==> src/rtl/cdb_arbiter_pkg.sv <==
// Shared execution-core types: ALU operand/result structs, CDB broadcast struct,
// functional-unit IDs and the CDB arbiter's default sizes.
`ifndef ROB_SIZE
`define ROB_SIZE 6
`endif

package cdb_arbiter_pkg;

  localparam int CDB_NUM_REQ_DEF = 4;
  localparam int CDB_XLEN_DEF    = 32;
  localparam int CDB_TAG_W_DEF   = `ROB_SIZE;

  // Index of each functional-unit result FIFO on the CDB; load sits at 0 so it
  // can be given absolute priority.
  typedef enum logic [2:0] {
    UNIT_LOAD   = 3'd0,
    UNIT_ALU0   = 3'd1,
    UNIT_ALU1   = 3'd2,
    UNIT_MULDIV = 3'd3,
    UNIT_BRANCH = 3'd4,
    UNIT_FPU    = 3'd5,
    UNIT_CSR    = 3'd6,
    UNIT_STORE  = 3'd7
  } unit_id_e;

  typedef enum logic [3:0] {
    ALU_ADD  = 4'd0,
    ALU_SUB  = 4'd1,
    ALU_AND  = 4'd2,
    ALU_OR   = 4'd3,
    ALU_XOR  = 4'd4,
    ALU_SLL  = 4'd5,
    ALU_SRL  = 4'd6,
    ALU_SRA  = 4'd7,
    ALU_SLT  = 4'd8,
    ALU_SLTU = 4'd9
  } alu_op_e;

  typedef struct packed {
    alu_op_e                   op;
    logic [CDB_XLEN_DEF-1:0]   a;
    logic [CDB_XLEN_DEF-1:0]   b;
    logic [CDB_TAG_W_DEF-1:0]  tag;
  } alu_in_t;

  typedef struct packed {
    logic [CDB_XLEN_DEF-1:0]   result;
    logic [CDB_TAG_W_DEF-1:0]  tag;
  } alu_out_t;

  typedef struct packed {
    logic                      valid;
    logic [CDB_TAG_W_DEF-1:0]  tag;
    logic [CDB_XLEN_DEF-1:0]   value;
  } cdb_bcast_t;

  // Round-robin successor of a granted index among n requesters.
  function automatic int rr_next(input int idx, input int n);
    return ((idx + 32'sd1) >= n) ? 32'sd0 : (idx + 32'sd1);
  endfunction

endpackage

==> src/rtl/cdb_arbiter_if.sv <==
// Functional-unit side of the common data bus: per-unit FIFO heads in,
// pop strobes and the registered broadcast out.
interface cdb_arbiter_if #(
  parameter int NUM_REQ = 4,
  parameter int XLEN    = 32,
  parameter int TAG_W   = `ROB_SIZE
) ();

  logic                            stall_i;
  logic                            flush_i;
  logic [NUM_REQ-1:0]              req_i;
  logic [NUM_REQ-1:0][TAG_W-1:0]   tag_i;
  logic [NUM_REQ-1:0][XLEN-1:0]    value_i;
  logic [NUM_REQ-1:0]              grant_o;
  logic                            cdb_valid_o;
  logic [TAG_W-1:0]                cdb_tag_o;
  logic [XLEN-1:0]                 cdb_value_o;

  modport master (
    output stall_i, flush_i, req_i, tag_i, value_i,
    input  grant_o, cdb_valid_o, cdb_tag_o, cdb_value_o
  );

  modport slave (
    input  stall_i, flush_i, req_i, tag_i, value_i,
    output grant_o, cdb_valid_o, cdb_tag_o, cdb_value_o
  );

endinterface

==> src/rtl/cdb_arbiter_rr_pick.sv <==
// rr_pick: combinational masked priority picker. Returns the first request at or
// above ptr_i, wrapping to the lowest request when none lies above.
module rr_pick #(
  parameter int N     = 4,
  parameter int IDX_W = $clog2(N)
) (
  input  logic [N-1:0]     req_i,
  input  logic [IDX_W-1:0] ptr_i,
  output logic [N-1:0]     grant_o,
  output logic [IDX_W-1:0] idx_o,
  output logic             valid_o
);

  logic [N-1:0]     hi_mask_s;
  logic [N-1:0]     masked_s;
  logic [IDX_W-1:0] m_idx_s;
  logic [IDX_W-1:0] a_idx_s;
  logic             m_hit_s;
  logic             a_hit_s;

  // Downward scan leaves the lowest set index of both the masked and raw vectors.
  always_comb begin
    hi_mask_s = '0;
    m_idx_s   = '0;
    a_idx_s   = '0;
    m_hit_s   = 1'b0;
    a_hit_s   = 1'b0;
    for (int i = 0; i < N; i++) begin
      hi_mask_s[i] = (i >= int'(ptr_i));
    end
    masked_s = req_i & hi_mask_s;
    for (int i = N - 1; i >= 0; i--) begin
      m_idx_s = masked_s[i] ? IDX_W'(i) : m_idx_s;
      a_idx_s = req_i[i]    ? IDX_W'(i) : a_idx_s;
      m_hit_s = m_hit_s | masked_s[i];
      a_hit_s = a_hit_s | req_i[i];
    end
    idx_o   = m_hit_s ? m_idx_s : a_idx_s;
    valid_o = a_hit_s;
    grant_o = a_hit_s ? (N'(1) << idx_o) : '0;
  end

endmodule

==> src/rtl/cdb_arbiter.sv <==
// Round-robin arbiter for the common data bus: combinational one-hot pop grant,
// one-cycle registered broadcast. Define CDB_PRIO0_EN to give unit 0 absolute priority.
module cdb_arbiter
  import cdb_arbiter_pkg::*;
#(
  parameter int NUM_REQ = CDB_NUM_REQ_DEF,
  parameter int XLEN    = CDB_XLEN_DEF,
  parameter int TAG_W   = `ROB_SIZE
) (
  input  logic           clk,
  input  logic           rst,
  cdb_arbiter_if.slave   bus
);

  localparam int IDX_W = $clog2(NUM_REQ);

  logic [IDX_W-1:0]   ptr_q,   ptr_d;
  logic               valid_q, valid_d;
  logic [TAG_W-1:0]   tag_q,   tag_d;
  logic [XLEN-1:0]    value_q, value_d;

  logic [NUM_REQ-1:0] pick_req_s;
  logic [NUM_REQ-1:0] rr_grant_s;
  logic [IDX_W-1:0]   rr_idx_s;
  logic               rr_valid_s;
  logic [NUM_REQ-1:0] sel_grant_s;
  logic [IDX_W-1:0]   sel_idx_s;
  logic               sel_valid_s;
  logic               prio0_s;
  logic               granted_s;

`ifdef CDB_PRIO0_EN
  assign pick_req_s = bus.req_i & ~NUM_REQ'(1);
`else
  assign pick_req_s = bus.req_i;
`endif

  rr_pick #(
    .N     (NUM_REQ),
    .IDX_W (IDX_W)
  ) u_rr_pick (
    .req_i   (pick_req_s),
    .ptr_i   (ptr_q),
    .grant_o (rr_grant_s),
    .idx_o   (rr_idx_s),
    .valid_o (rr_valid_s)
  );

  // Candidate selection, then gating: no pop during reset, stall or flush.
  always_comb begin
    sel_grant_s = rr_grant_s;
    sel_idx_s   = rr_idx_s;
    sel_valid_s = rr_valid_s;
    prio0_s     = 1'b0;
`ifdef CDB_PRIO0_EN
    prio0_s     = bus.req_i[0];
    sel_grant_s = prio0_s ? NUM_REQ'(1) : rr_grant_s;
    sel_idx_s   = prio0_s ? '0 : rr_idx_s;
    sel_valid_s = prio0_s | rr_valid_s;
`endif
    granted_s   = rst & ~bus.stall_i & ~bus.flush_i & sel_valid_s;
    bus.grant_o = granted_s ? sel_grant_s : '0;
  end

  // Next broadcast and pointer; flush beats stall, idle cycles keep tag/value.
  always_comb begin
    ptr_d   = ptr_q;
    valid_d = valid_q;
    tag_d   = tag_q;
    value_d = value_q;
    if (bus.flush_i) begin
      valid_d = 1'b0;
    end else if (bus.stall_i) begin
      valid_d = valid_q;
    end else if (granted_s) begin
      valid_d = 1'b1;
      tag_d   = bus.tag_i[sel_idx_s];
      value_d = bus.value_i[sel_idx_s];
      ptr_d   = prio0_s ? ptr_q : IDX_W'(rr_next(int'(sel_idx_s), NUM_REQ));
    end else begin
      valid_d = 1'b0;
    end
  end

  // State register with synchronous active-low reset.
  always_ff @(posedge clk) begin
    if (!rst) begin
      ptr_q   <= '0;
      valid_q <= 1'b0;
      tag_q   <= '0;
      value_q <= '0;
    end else begin
      ptr_q   <= ptr_d;
      valid_q <= valid_d;
      tag_q   <= tag_d;
      value_q <= value_d;
    end
  end

  assign bus.cdb_valid_o = valid_q;
  assign bus.cdb_tag_o   = tag_q;
  assign bus.cdb_value_o = value_q;

endmodule

==> src/flat_wrapper.sv <==
// flat-port wrapper written by rule: the top's interface ports become plain ports
module cdb_arbiter_flat import cdb_arbiter_pkg::*;
#(
  parameter int NUM_REQ = CDB_NUM_REQ_DEF,
  parameter int XLEN    = CDB_XLEN_DEF,
  parameter int TAG_W   = `ROB_SIZE
)
  (clk, rst, bus_stall_i, bus_flush_i, bus_req_i, bus_tag_i, bus_value_i, bus_grant_o, bus_cdb_valid_o, bus_cdb_tag_o, bus_cdb_value_o);
  cdb_arbiter_if #(.NUM_REQ(NUM_REQ), .XLEN(XLEN), .TAG_W(TAG_W)) bus_i ();
  input  logic clk;
  input  logic rst;
  input wire logic [$bits(bus_i.stall_i)-1:0] bus_stall_i;
  input wire logic [$bits(bus_i.flush_i)-1:0] bus_flush_i;
  input wire logic [$bits(bus_i.req_i)-1:0] bus_req_i;
  input wire logic [$bits(bus_i.tag_i)-1:0] bus_tag_i;
  input wire logic [$bits(bus_i.value_i)-1:0] bus_value_i;
  output wire logic [$bits(bus_i.grant_o)-1:0] bus_grant_o;
  output wire logic [$bits(bus_i.cdb_valid_o)-1:0] bus_cdb_valid_o;
  output wire logic [$bits(bus_i.cdb_tag_o)-1:0] bus_cdb_tag_o;
  output wire logic [$bits(bus_i.cdb_value_o)-1:0] bus_cdb_value_o;
  assign bus_i.stall_i = bus_stall_i;
  assign bus_i.flush_i = bus_flush_i;
  assign bus_i.req_i = bus_req_i;
  assign bus_i.tag_i = bus_tag_i;
  assign bus_i.value_i = bus_value_i;
  assign bus_grant_o = bus_i.grant_o;
  assign bus_cdb_valid_o = bus_i.cdb_valid_o;
  assign bus_cdb_tag_o = bus_i.cdb_tag_o;
  assign bus_cdb_value_o = bus_i.cdb_value_o;
  cdb_arbiter #(.NUM_REQ(NUM_REQ), .XLEN(XLEN), .TAG_W(TAG_W)) u_core (.clk(clk), .rst(rst), .bus(bus_i));
endmodule
==> config.mk <==
export PLATFORM = asap7
export DESIGN_NAME = cdb_arbiter_flat
export DESIGN_NICKNAME = d
export VERILOG_FILES = /design/src/rtl/cdb_arbiter_pkg.sv /design/src/rtl/cdb_arbiter_if.sv /design/src/rtl/cdb_arbiter_rr_pick.sv /design/src/rtl/cdb_arbiter.sv /design/src/flat_wrapper.sv
export SDC_FILE = /design/constraint.sdc
export NUM_CORES = 1
export LEC_CHECK = 0
export BUFFER_PORTS_ARGS = -buffer_cell BUFx2_ASAP7_75t_R
export CORE_MARGIN = 1.5
export CORE_UTILIZATION = 52
export CORNER = TC
export CTS_CLUSTER_DIAMETER = 20
export DETAILED_ROUTE_END_ITERATION = 16
export PLACE_DENSITY = 0.86
export SYNTH_ARGS = -nofsm -noshare
export SYNTH_HDL_FRONTEND = slang
export SYNTH_HIERARCHICAL = 1
export SYNTH_MINIMUM_KEEP_SIZE = 0
export SYNTH_SLANG_ARGS = --single-unit
==> constraint.sdc <==
# times in ps, capacitances in fF
create_clock -name clk -period 500 [get_ports clk]
set_input_delay 25 -clock clk [delete_from_list [all_inputs] [get_ports clk]]
set_output_delay 25 -clock clk [all_outputs]
set_load 2 [all_outputs]
==> impl_metrics.csv, run 1 <==
group,metric,value,unit
setup_path,crit_fanout,74,
power,power.density,4380,mW/mm^2
outcome,status,"complete, no violations",
placed_design,io_buffers,202,
route,wl_m2,429,um
setup_path,cp-start-kind,"flop",
sta,setup_viol,0,
global_route,grt_max_degree,81,
final_layout,num-nets-final,849,
synth,ys_types,25,
sta,worst_slew_pin_slew,182,ps
route,vias_per_cell,6.17,
power,power_leakage,56.2,nW
setup_path,worstSetupPathType,"flop to flop",
setup_path,crit_path_start,"u_core/ptr_q[1]",
floorplanning,die-width,12.9,um
route,wl,1.32,mm
route,drc,0,
cts,cts_tree,"built",
placed_design,routabilityCongestion,0.529,
synth,synth_seq_area_share,23.5,%
route,drtAntennaViolNets,0,
synth,synthAdderAreaFrac,0,%
sta,fin_hold_ws,8.15,ps
synth,ys_ff_latch,41,
setup_path,cp.arrival,421,ps
sta,maxSlewViolCount,0,
sta,max_clock_freq,2.63,GHz
final_layout,layout-drive-gt1-share,45.4,%
floorplanning,start_util,53.1,%
sta,setup_tns,0,ps
cts,clk-insertion-delay-late,52,ps
setup_path,required,540,ps
cts,htreeDepth,2,
power,switching_share,31.3,%
floorplanning,fp-row-count,36,
final_layout,final_cell_area,65.4,um^2
hold_path,min_from,"rst",
global_route,globalRouteTotalUtil,9.27,%
cts,clk_pin_slew,35,ps
sta,max_slew_margin,43.0,%
hold_path,min_path_type,"input pin to flop",
synth,syn_nets,674,
synth,yosys.area_share.simple,35.7,%
synth,syn_avg_cell_area,0.0988,um^2
synth,synth-compound-area-share,21.9,%
final_layout,final_common_cell,"BUFx2",
floorplanning,core_region_area,95.5,um^2
route,wl_m3,579,um
sta,finalCritPeriodShare,76.2,%
final_layout,antennaDiodeCount,0,
floorplanning,die_height,12.9,um
synth,synth-xor-area-share,0.316,%
synth,synth_comb_area_leader,"simple AND/OR/NAND/NOR gates",
power,ir_drop,1.50,mV
global_route,grt_pass1_wl,2.04,mm
power,p_int,0.197,mW
setup_path,r2r_start,"u_core/ptr_q[1]",
placed_design,dp.cells,752,
placed_design,hpwlAfterDp,1.06,mm
power,pwr-share-seq,38.8,%
final_layout,fin_cells,762,
route,wl_m4,181,um
route,first_iter_violations,89,
sta,final.min_clock_period,381,ps
route,wl_per_cell,1.73,um
setup_path,worst_setup_path_end_kind,"flop",
sta,hold_viol,0,
final_layout,syn_to_final_growth,28.9,%
sta,rsz0062_at_grt,"no",
global_route,grt-ovfl-total,0,
sta,finClkSkew,3.79,ps
power,p_switching,0.0896,mW
job,drv_cap,0,
floorplanning,pin_count,203,
route,dr.pass1.iters,3,
floorplanning,dieArea,166,um^2
global_route,grt_pass1_vias,4611,
route,num_vias,4698,
synth,syn_area,50.8,um^2
placed_design,placed_area,64.5,um^2
cts,cts_post_setup_buffers_inserted,0,
synth,synth_cells,514,
final_layout,final_cell_mix,"210 x BUFx2, 122 x INVx1, 119 x NAND2x1, 81 x OA211x2, 76 x OR3x1",
synth,ys_warn_count,34,
power,pwr-share-comb,40.5,%
final_layout,fillers,574,
cts,cts_root_buf,"BUFx2",
cts,clk_path_buf_depth,2,
cts,clock_sinks,41,
power,power_frac_clock,20.8,%
cts,cts_buffers,5,
cell families after synthesis:
group / Yosys count
simple gates: 206
buf+inv: 169
compound gates: 97
flops: 41
xor+xnor: 1
synthesized netlist by cell type, drive strengths merged:
master	n	area share [%]
INV	128	11
AND3	1	0.17
NAND2	119	21
AOI21	4	0.92
AND4	1	0.20
XNOR2	1	0.32
OAI21	1	0.23
OA211	81	19
AND2	6	1.1
OR3	76	13
AO22	2	0.55
AO21	7	1.2
OR4	2	0.40
DFFHQN	41	24
OA21	1	0.20
AO32	1	0.23
NOR2	1	0.17
BUF	41	7.3
layer usage:
metal | global-route usage, % | vias to the layer above | share of wire (%)
M1 | - | 1987 | -
M2 | 17.7 | 2255 | 33
M3 | 17.6 | 349 | 44
M4 | 5.20 | 107 | 14
M5 | 5.25 | 0 | 9.4
M6 | 0 | 0 | 0
M7 | 0 | - | 0
flip-flops by register name (all words and copies together) (netlist names):
| register | flops |
|---|---|
| u_core/ptr_q | 2 |
| u_core/bus.cdb_tag_o | 6 |
| u_core/bus.cdb_value_o | 32 |
| u_core/bus.cdb_valid_o | 1 |
power by group through the flow:
stage               Sequential (mW)  Combinational [mW]  Clock [mW]
floorplan                     0.115              0.0852           0
CTS                           0.111               0.116      0.0604
global placement              0.115               0.114           0
finish                        0.111               0.116      0.0595
detailed placement            0.115               0.116           0
global route                  0.111               0.122      0.0634
layout make-up:
| cell class | count | area [um^2] | share of cell area, % |
|---|---|---|---|
| tap | 72 | 2.10 | 3.21 |
| inverter | 128 | 5.70 | 8.71 |
| multi-input combinational | 304 | 29.4 | 45.0 |
| sequential | 41 | 12.0 | 18.3 |
| clock buffer | 8 | 0.846 | 1.29 |
| timing repair buffer | 209 | 15.4 | 23.6 |
worst max-delay path, cell delays in order, from the launching register on:
cell and delay [ps]:
DFFHQNx1 56, INVx1 27, INVx3 23, NAND2x1 13
AO32x1 33, AOI21x1 21, BUFx6f 42, NAND2x1 19
OA211x2 40, OR3x1 33, NAND2x1 15
metrics by stage:
step / worst slack, ps / util (%) / total power [mW]
final: 119 / 68.5 / 0.286
after global routing: 110 / 68.5 / 0.296
after CTS: 139 / 68.5 / 0.287
after detailed placement: 142 / 67.5 / 0.231
after global placement: 148 / 67.5 / 0.229
after floorplan: 177 / - / 0.200
final timing paths:
kind                                endpoint  slack, ps  cells past startpoint
setup / recovery  u_core/bus.cdb_value_o[22]        119                     10
hold / removal        u_core/bus.cdb_valid_o          8                      3
setup reg to reg  u_core/bus.cdb_value_o[22]        119                     10
hold reg to reg      u_core/bus.cdb_tag_o[2]         60                      2
repair_timing:
item / in CTS / in global routing
resized for setup: 0 / 0
hold buffers: 2 / 0
endpoints found under the hold margin: 1 / 0
Note: power is estimated with default switching activity, not from simulation.
==> run 2, diff against run 1 <==
--- a/config.mk
+++ b/config.mk
@@ -5,13 +5,14 @@
 export SDC_FILE = /design/constraint.sdc
 export NUM_CORES = 1
 export LEC_CHECK = 0
+export ABC_AREA = 1
 export BUFFER_PORTS_ARGS = -buffer_cell BUFx2_ASAP7_75t_R
 export CORE_MARGIN = 1.5
-export CORE_UTILIZATION = 52
+export CORE_UTILIZATION = 49
 export CORNER = TC
 export CTS_CLUSTER_DIAMETER = 20
 export DETAILED_ROUTE_END_ITERATION = 16
-export PLACE_DENSITY = 0.86
+export PLACE_DENSITY = 0.8
 export SYNTH_ARGS = -nofsm -noshare
 export SYNTH_HDL_FRONTEND = slang
 export SYNTH_HIERARCHICAL = 1
==> constraint.sdc (replaced) <==
# times in ps, capacitances in fF
create_clock -name clk -period 390 [get_ports clk]
set_input_delay 19.5 -clock clk [delete_from_list [all_inputs] [get_ports clk]]
set_output_delay 19.5 -clock clk [all_outputs]
set_load 2 [all_outputs]
==> run 2 against run 1 <==
Effect of this change:
- cell count increased by 9.3%
- sequential power up 30%
- first-iteration DRC count increased by 1.1%
- setup slack lost 97 ps
- utilization increased by 3.3 points
- sequential share of layout area fell by 2.8 points
- hold slack worse by 7.1 ps
- register-to-register slack lost 55 ps
- clock power increased by 2%
- sequential cell count did not move
- critical path type is now flop to output pin
- largest cell class unchanged
==> impl_metrics.csv, run 2 <==
group,metric,value,unit
route,wl,1.64,mm
final_layout,syn_to_final_growth,41.7,%
global_route,grt-ovfl-total,0,
placed_design,placed_area,69.4,um^2
global_route,grt_pass1_vias,5299,
sta,max_clock_freq,2.72,GHz
route,drc,0,
cts,cts_tree,"built",
power,power.density,5130,mW/mm^2
sta,finClkSkew,6.58,ps
global_route,grt.busiest_layer,"M3",
synth,async_flop_share,0,%
global_route,gr-usage-m4,3.59,%
synth,synth_common_cells,"119 x OAI21x1, 82 x AND2x2, 47 x INVx1",
final_layout,num-nets-final,917,
final_layout,antennaDiodeCount,0,
sta,rsz0062_at_grt,"no",
setup_path,cp.arrival,348,ps
hold_path,min_from,"bus_value_i[126]",
sta,max_slew_margin,24.0,%
setup_path,crit_path_start,"u_core/ptr_q[1]",
floorplanning,die_height,13.6,um
final_layout,layout-drive-gt1-share,55.4,%
final_layout,final_cell_area,77.5,um^2
sta,hold_viol,0,
final_layout,final_common_cell,"BUFx2",
route,vias_per_cell,6.44,
sta,setup_tns,0,ps
floorplanning,start_util,50.6,%
placed_design,routabilityCongestion,0.555,
cts,clk_path_buf_depth,2,
synth,syn_nets,634,
route,wl_m2,501,um
synth,ys_warn_count,34,
cts,cts_post_setup_buffers_inserted,0,
setup_path,worstSetupPathType,"flop to output pin",
synth,ys_types,19,
synth,yosysMostFrequentCell,"OAI21x1",
floorplanning,dieArea,184,um^2
cts,clock_sinks,41,
setup_path,slowest_stage,"DFFHQNx1",
placed_design,io_buffers,202,
route,dr.pass1.iters,2,
setup_path,crit_chain,"INVx2 -> NOR2x1 -> AOI21x1 -> NOR2x2 -> BUFx3 -> INVx1 -> NOR2x1 -> AND2x2 -> BUFx2",
floorplanning,core_region_area,108,um^2
synth,synth_area_leaders,"OAI21x1 25%, DFFHQNx1 22%, AND2x2 13%, AOI211x1 12%, NOR2x1 7.2%",
floorplanning,fp-row-count,38,
setup_path,cp-start-kind,"flop",
power,total_power,0.398,mW
sta,worst_slew_pin_slew,243,ps
hold_path,min_path_type,"input pin to flop",
route,first_iter_violations,90,
floorplanning,die-width,13.6,um
cts,htreeDepth,2,
cts,clk_pin_slew,40,ps
synth,synth_seq_area_share,21.8,%
synth,syn_area,54.7,um^2
cts,cts_root_buf,"BUFx2",
final_layout,final_cell_mix,"312 x BUFx2, 119 x OAI21x1, 82 x AND2x2, 46 x INVx1, 45 x NOR2x1",
placed_design,hpwlAfterDp,1.19,mm
cts,clk-insertion-delay-late,55,ps
power,power_leakage,67.0,nW
synth,syn_avg_cell_area,0.115,um^2
route,wl_per_cell,1.97,um
global_route,grt_max_degree,50,
synth,synth_top_area_share,25.4,%
setup_path,r2r_start,"u_core/ptr_q[0]",
global_route,grtUsagem2,20.3,%
final_layout,largest_register_ffs,32,
synth,synth_cells,474,
sta,setup_viol,0,
global_route,grt_pass1_wl,2.50,mm
synth,yosysTopAreaCell,"OAI21x1",
setup_path,crit_fanout,38,
setup_path,cpPeakStageDelay,60,ps
setup_path,worst_setup_path_end_kind,"output pin",
sta,final.min_clock_period,368,ps
global_route,globalRouteTotalUtil,10.5,%
sta,finalCritPeriodShare,94.2,%
synth,dominantRegCellSynth,"DFFHQNx1",
outcome,status,"complete, no violations",
cts,cts_buffers,5,
setup_path,required,371,ps
setup_path,path_delay_family,"buffers and inverters",
sta,setup_ws,22.5,ps
sta,maxSlewViolCount,0,
placed_design,post-place-ws,84.4,ps
route,wl_m4,177,um
power,ir_drop,2.41,mV
synth,ys_ff_latch,41,
route,drtAntennaViolNets,0,
global_route,m3_usage,21.4,%
route,num_vias,5361,
job,drv_cap,0,
route,wl_m3,784,um
floorplanning,pin_count,203,
setup_path,cp.buffers_inverters,4,
setup_path,crit_top_cell,"NOR2x1",
run 2: cell families after synthesis:
family,synth area share [%]
AOI/OAI and AO/OA,44.9
xor gates and xnor gates,0.293
buffers and inverters,10.8
DFF,21.8
and+or+nand+nor,22.2
run 2: worst reg2reg max path, stage by stage (launching register included):
cell	delay [ps]
DFFHQNx1	55
INVx1	24
INVx2	14
NAND2x1	18
NOR2x1	23
NOR2x2	20
BUFx3	44
AND2x2	53
AOI211x1	10
BUFx2	26
OAI21x1	11
BUFx2	20
run 2: repair_timing:
item	4_1_cts	5_1_grt
setup endpoints to repair	0	2
endpoints found under the hold margin	40	12
gates resized for setup	0	1
hold buffers	88	16
run 2: layout make-up:
cell class                 instances  area (um^2)
clock buffer                       7        0.554
timing repair buffer             318         23.5
tap                               76         2.22
fill                             560         30.5
sequential                        41         12.0
multi-input combinational        338         36.9
inverter                          53         2.42
run 2: stage by stage:
stage	util, %	hold slack (ps)	instances
2_1_floorplan	-	20.4	474
3_3_place_gp	64.2	48.1	722
3_5_place_dp	64.2	48.7	722
4_1_cts	70.7	0.0136	817
5_1_grt	71.8	0.136	833
6_report	71.8	1.01	833
run 2: routing by layer:
metal  vias to the layer above  share of wire, %
M1                        2133                 -
M2                        2667                31
M3                         414                48
M4                         147                11
M5                           0                11
M6                           0                 0
M7                           -                 0
run 2: power breakdown:
part / internal (mW) / total [mW] / switching [mW] / leakage [nW]
registers: 0.137 / 0.144 / 0.00637 / 9.15
logic: 0.0950 / 0.193 / 0.0984 / 57.3
clock network: 0.0203 / 0.0609 / 0.0406 / 0.546
run 2: worst paths after layout:
| path | cells past startpoint | to | slack (ps) |
|---|---|---|---|
| setup / recovery | 9 | bus_grant_o[1] | 22 |
| hold / removal | 4 | u_core/bus.cdb_value_o[30] | 1 |
| setup reg to reg | 11 | u_core/bus.cdb_tag_o[3] | 64 |
| hold reg to reg | 3 | u_core/bus.cdb_valid_o | 68 |
==> run 3, diff against run 2 <==
--- a/config.mk
+++ b/config.mk
@@ -5,10 +5,9 @@
 export SDC_FILE = /design/constraint.sdc
 export NUM_CORES = 1
 export LEC_CHECK = 0
-export ABC_AREA = 1
 export BUFFER_PORTS_ARGS = -buffer_cell BUFx2_ASAP7_75t_R
 export CORE_MARGIN = 1.5
-export CORE_UTILIZATION = 49
+export CORE_UTILIZATION = 48
 export CORNER = TC
 export CTS_CLUSTER_DIAMETER = 20
 export DETAILED_ROUTE_END_ITERATION = 16
==> run 3 against run 2 <==
Effect of this change:
- global-route usage fell by 1.5 points
- non-clock buffer count fell by 105
- hold slack improved by 11 ps
- cell count fell by 7.9%
- fmax barely moved
- die area fell by 4.1%
- clock skew fell by 0.64 ps
- sequential power barely moved
- sequential cell count did not move
- clock-buffer cell count did not move
- sequential share of layout area rose by 2.8 points
- largest power group unchanged
==> impl_metrics.csv, run 3 (synthesized netlist as in run 1, its figures left out) <==
group,metric,value,unit
outcome,status,"complete, no violations",
sta,hold_viol,0,
power,p_switching,0.115,mW
route,wl_m4,173,um
final_layout,syn_to_final_growth,29.5,%
cts,cts_tree,"built",
setup_path,cp.buffers_inverters,2,
final_layout,final_cell_area,65.7,um^2
power,power.density,5350,mW/mm^2
floorplanning,start_util,49.5,%
floorplanning,die-width,13.3,um
cts,clk-insertion-delay-late,55,ps
sta,rsz0062_at_grt,"no",
sta,final.min_clock_period,368,ps
route,drc,0,
final_layout,final_cell_mix,"212 x BUFx2, 122 x INVx1, 119 x NAND2x1, 81 x OA211x2, 76 x OR3x1",
sta,max_slew_margin,60.6,%
cts,htreeDepth,2,
setup_path,cp-start-kind,"flop",
power,power_leakage,56.5,nW
floorplanning,core_region_area,102,um^2
global_route,grt-ovfl-total,0,
global_route,globalRouteTotalUtil,9.00,%
route,wl,1.36,mm
setup_path,path_delay_family,"compound AO/OA/AOI/OAI gates",
placed_design,post-place-ws,23.3,ps
final_layout,fillers,620,
setup_path,crit_top_cell,"NAND2x1",
power,pwr-share-comb,42.7,%
power,ir_drop,1.90,mV
final_layout,largest_register_ffs,32,
cts,clk_path_buf_depth,2,
floorplanning,fp-row-count,37,
sta,worst_slew_pin_slew,126,ps
final_layout,antennaDiodeCount,0,
global_route,grt_pass1_wl,2.13,mm
route,wl_m3,602,um
final_layout,num-nets-final,853,
final_layout,layout-drive-gt1-share,45.6,%
route,dr.pass1.iters,4,
route,drtAntennaViolNets,0,
power,p_int,0.237,mW
setup_path,worst_setup_path_end_kind,"flop",
floorplanning,dieArea,176,um^2
setup_path,cpPeakStageDelay,56,ps
placed_design,hpwlAfterDp,1.09,mm
placed_design,placed_area,64.9,um^2
floorplanning,die_height,13.3,um
route,first_iter_violations,97,
global_route,grt_pass1_vias,4571,
sta,finalCritPeriodShare,94.2,%
cts,cts_buffers,5,
power,pwr-share-seq,40.5,%
route,vias_per_cell,6.14,
floorplanning,pin_count,203,
hold_path,min_path_type,"input pin to flop",
setup_path,required,431,ps
sta,max_clock_freq,2.72,GHz
sta,setup_ws,22.5,ps
placed_design,routabilityCongestion,0.543,
cts,clk_pin_slew,38,ps
setup_path,crit_fanout,72,
route,num_vias,4712,
cts,cts_root_buf,"BUFx2",
cts,clock_sinks,41,
sta,maxSlewViolCount,0,
setup_path,crit_chain,"INVx1 -> NOR2x1 -> AO32x1 -> AOI21x1 -> BUFx10 -> NAND2x1 -> OA211x2 -> OR3x1 -> NAND2x1",
route,wl_m2,437,um
setup_path,worstSetupPathType,"flop to flop",
global_route,grt_max_degree,83,
sta,setup_viol,0,
sta,setup_tns,0,ps
power,total_power,0.351,mW
final_layout,final_common_cell,"BUFx2",
power,switching_share,32.6,%
job,drv_cap,0,
setup_path,cp.arrival,409,ps
route,wl_per_cell,1.77,um
cts,cts_post_setup_buffers_inserted,0,
placed_design,io_buffers,202,
sta,finClkSkew,5.94,ps
power,power_frac_clock,16.8,%
setup_path,slowest_stage,"DFFHQNx1",
[run 3: timing repair]
action | CTS | global route
hold buffers | 4 | 0
endpoints found under the setup margin | 0 | 18
resized for setup | 0 | 1
hold endpoints to repair | 1 | 0
[run 3: final cells by class]
| class | count | area, um^2 | share of cell area, % |
|---|---|---|---|
| multi-input combinational | 304 | 29.4 | 44.8 |
| sequential | 41 | 12.0 | 18.2 |
| tap | 74 | 2.16 | 3.28 |
| inverter | 128 | 5.72 | 8.70 |
| timing repair buffer | 213 | 15.9 | 24.2 |
| clock buffer | 7 | 0.554 | 0.843 |
[run 3: path summary, 6_finish.rpt]
kind / slack, ps / cells after the start / end / start
max reg2reg: 22 / 9 / u_core/bus.cdb_value_o[3] / u_core/ptr_q[0]
min reg2reg: 60 / 2 / u_core/bus.cdb_value_o[12] / u_core/bus.cdb_value_o[12]
max: 22 / 9 / u_core/bus.cdb_value_o[3] / u_core/ptr_q[0]
min: 12 / 5 / u_core/bus.cdb_tag_o[3] / bus_tag_i[21]
[run 3: tightest hold or removal path: stages]
cell and delay, ps:
BUFx2 15, NAND2x1 8, OA211x2 22, OR3x1 16, NAND2x1 8
[run 3: stage by stage]
step	hold WS, ps	instances	util [%]
after floorplan	22.1	514	-
after global placement	47.3	756	63.3
after detailed placement	47.8	756	63.3
after CTS	11.8	767	64.1
after global routing	8.99	767	64.1
final	12.2	767	64.1
[run 3: routing by layer]
layer | part of all wire (%) | global-route usage [%] | vias up
M5 | 10 | 5.65 | 0
M7 | 0 | 0 | -
M3 | 44 | 16.9 | 326
M6 | 0 | 0 | 0
M4 | 13 | 4.64 | 128
M1 | - | - | 1994
M2 | 32 | 17.3 | 2264
[run 3: power by group through the flow]
stage | sequential, mW | clock [mW] | combinational, mW
finish | 0.142 | 0.0591 | 0.150
global route | 0.143 | 0.0641 | 0.158
CTS | 0.142 | 0.0600 | 0.151
detailed placement | 0.148 | 0 | 0.149
global placement | 0.148 | 0 | 0.148
floorplan | 0.147 | 0 | 0.109
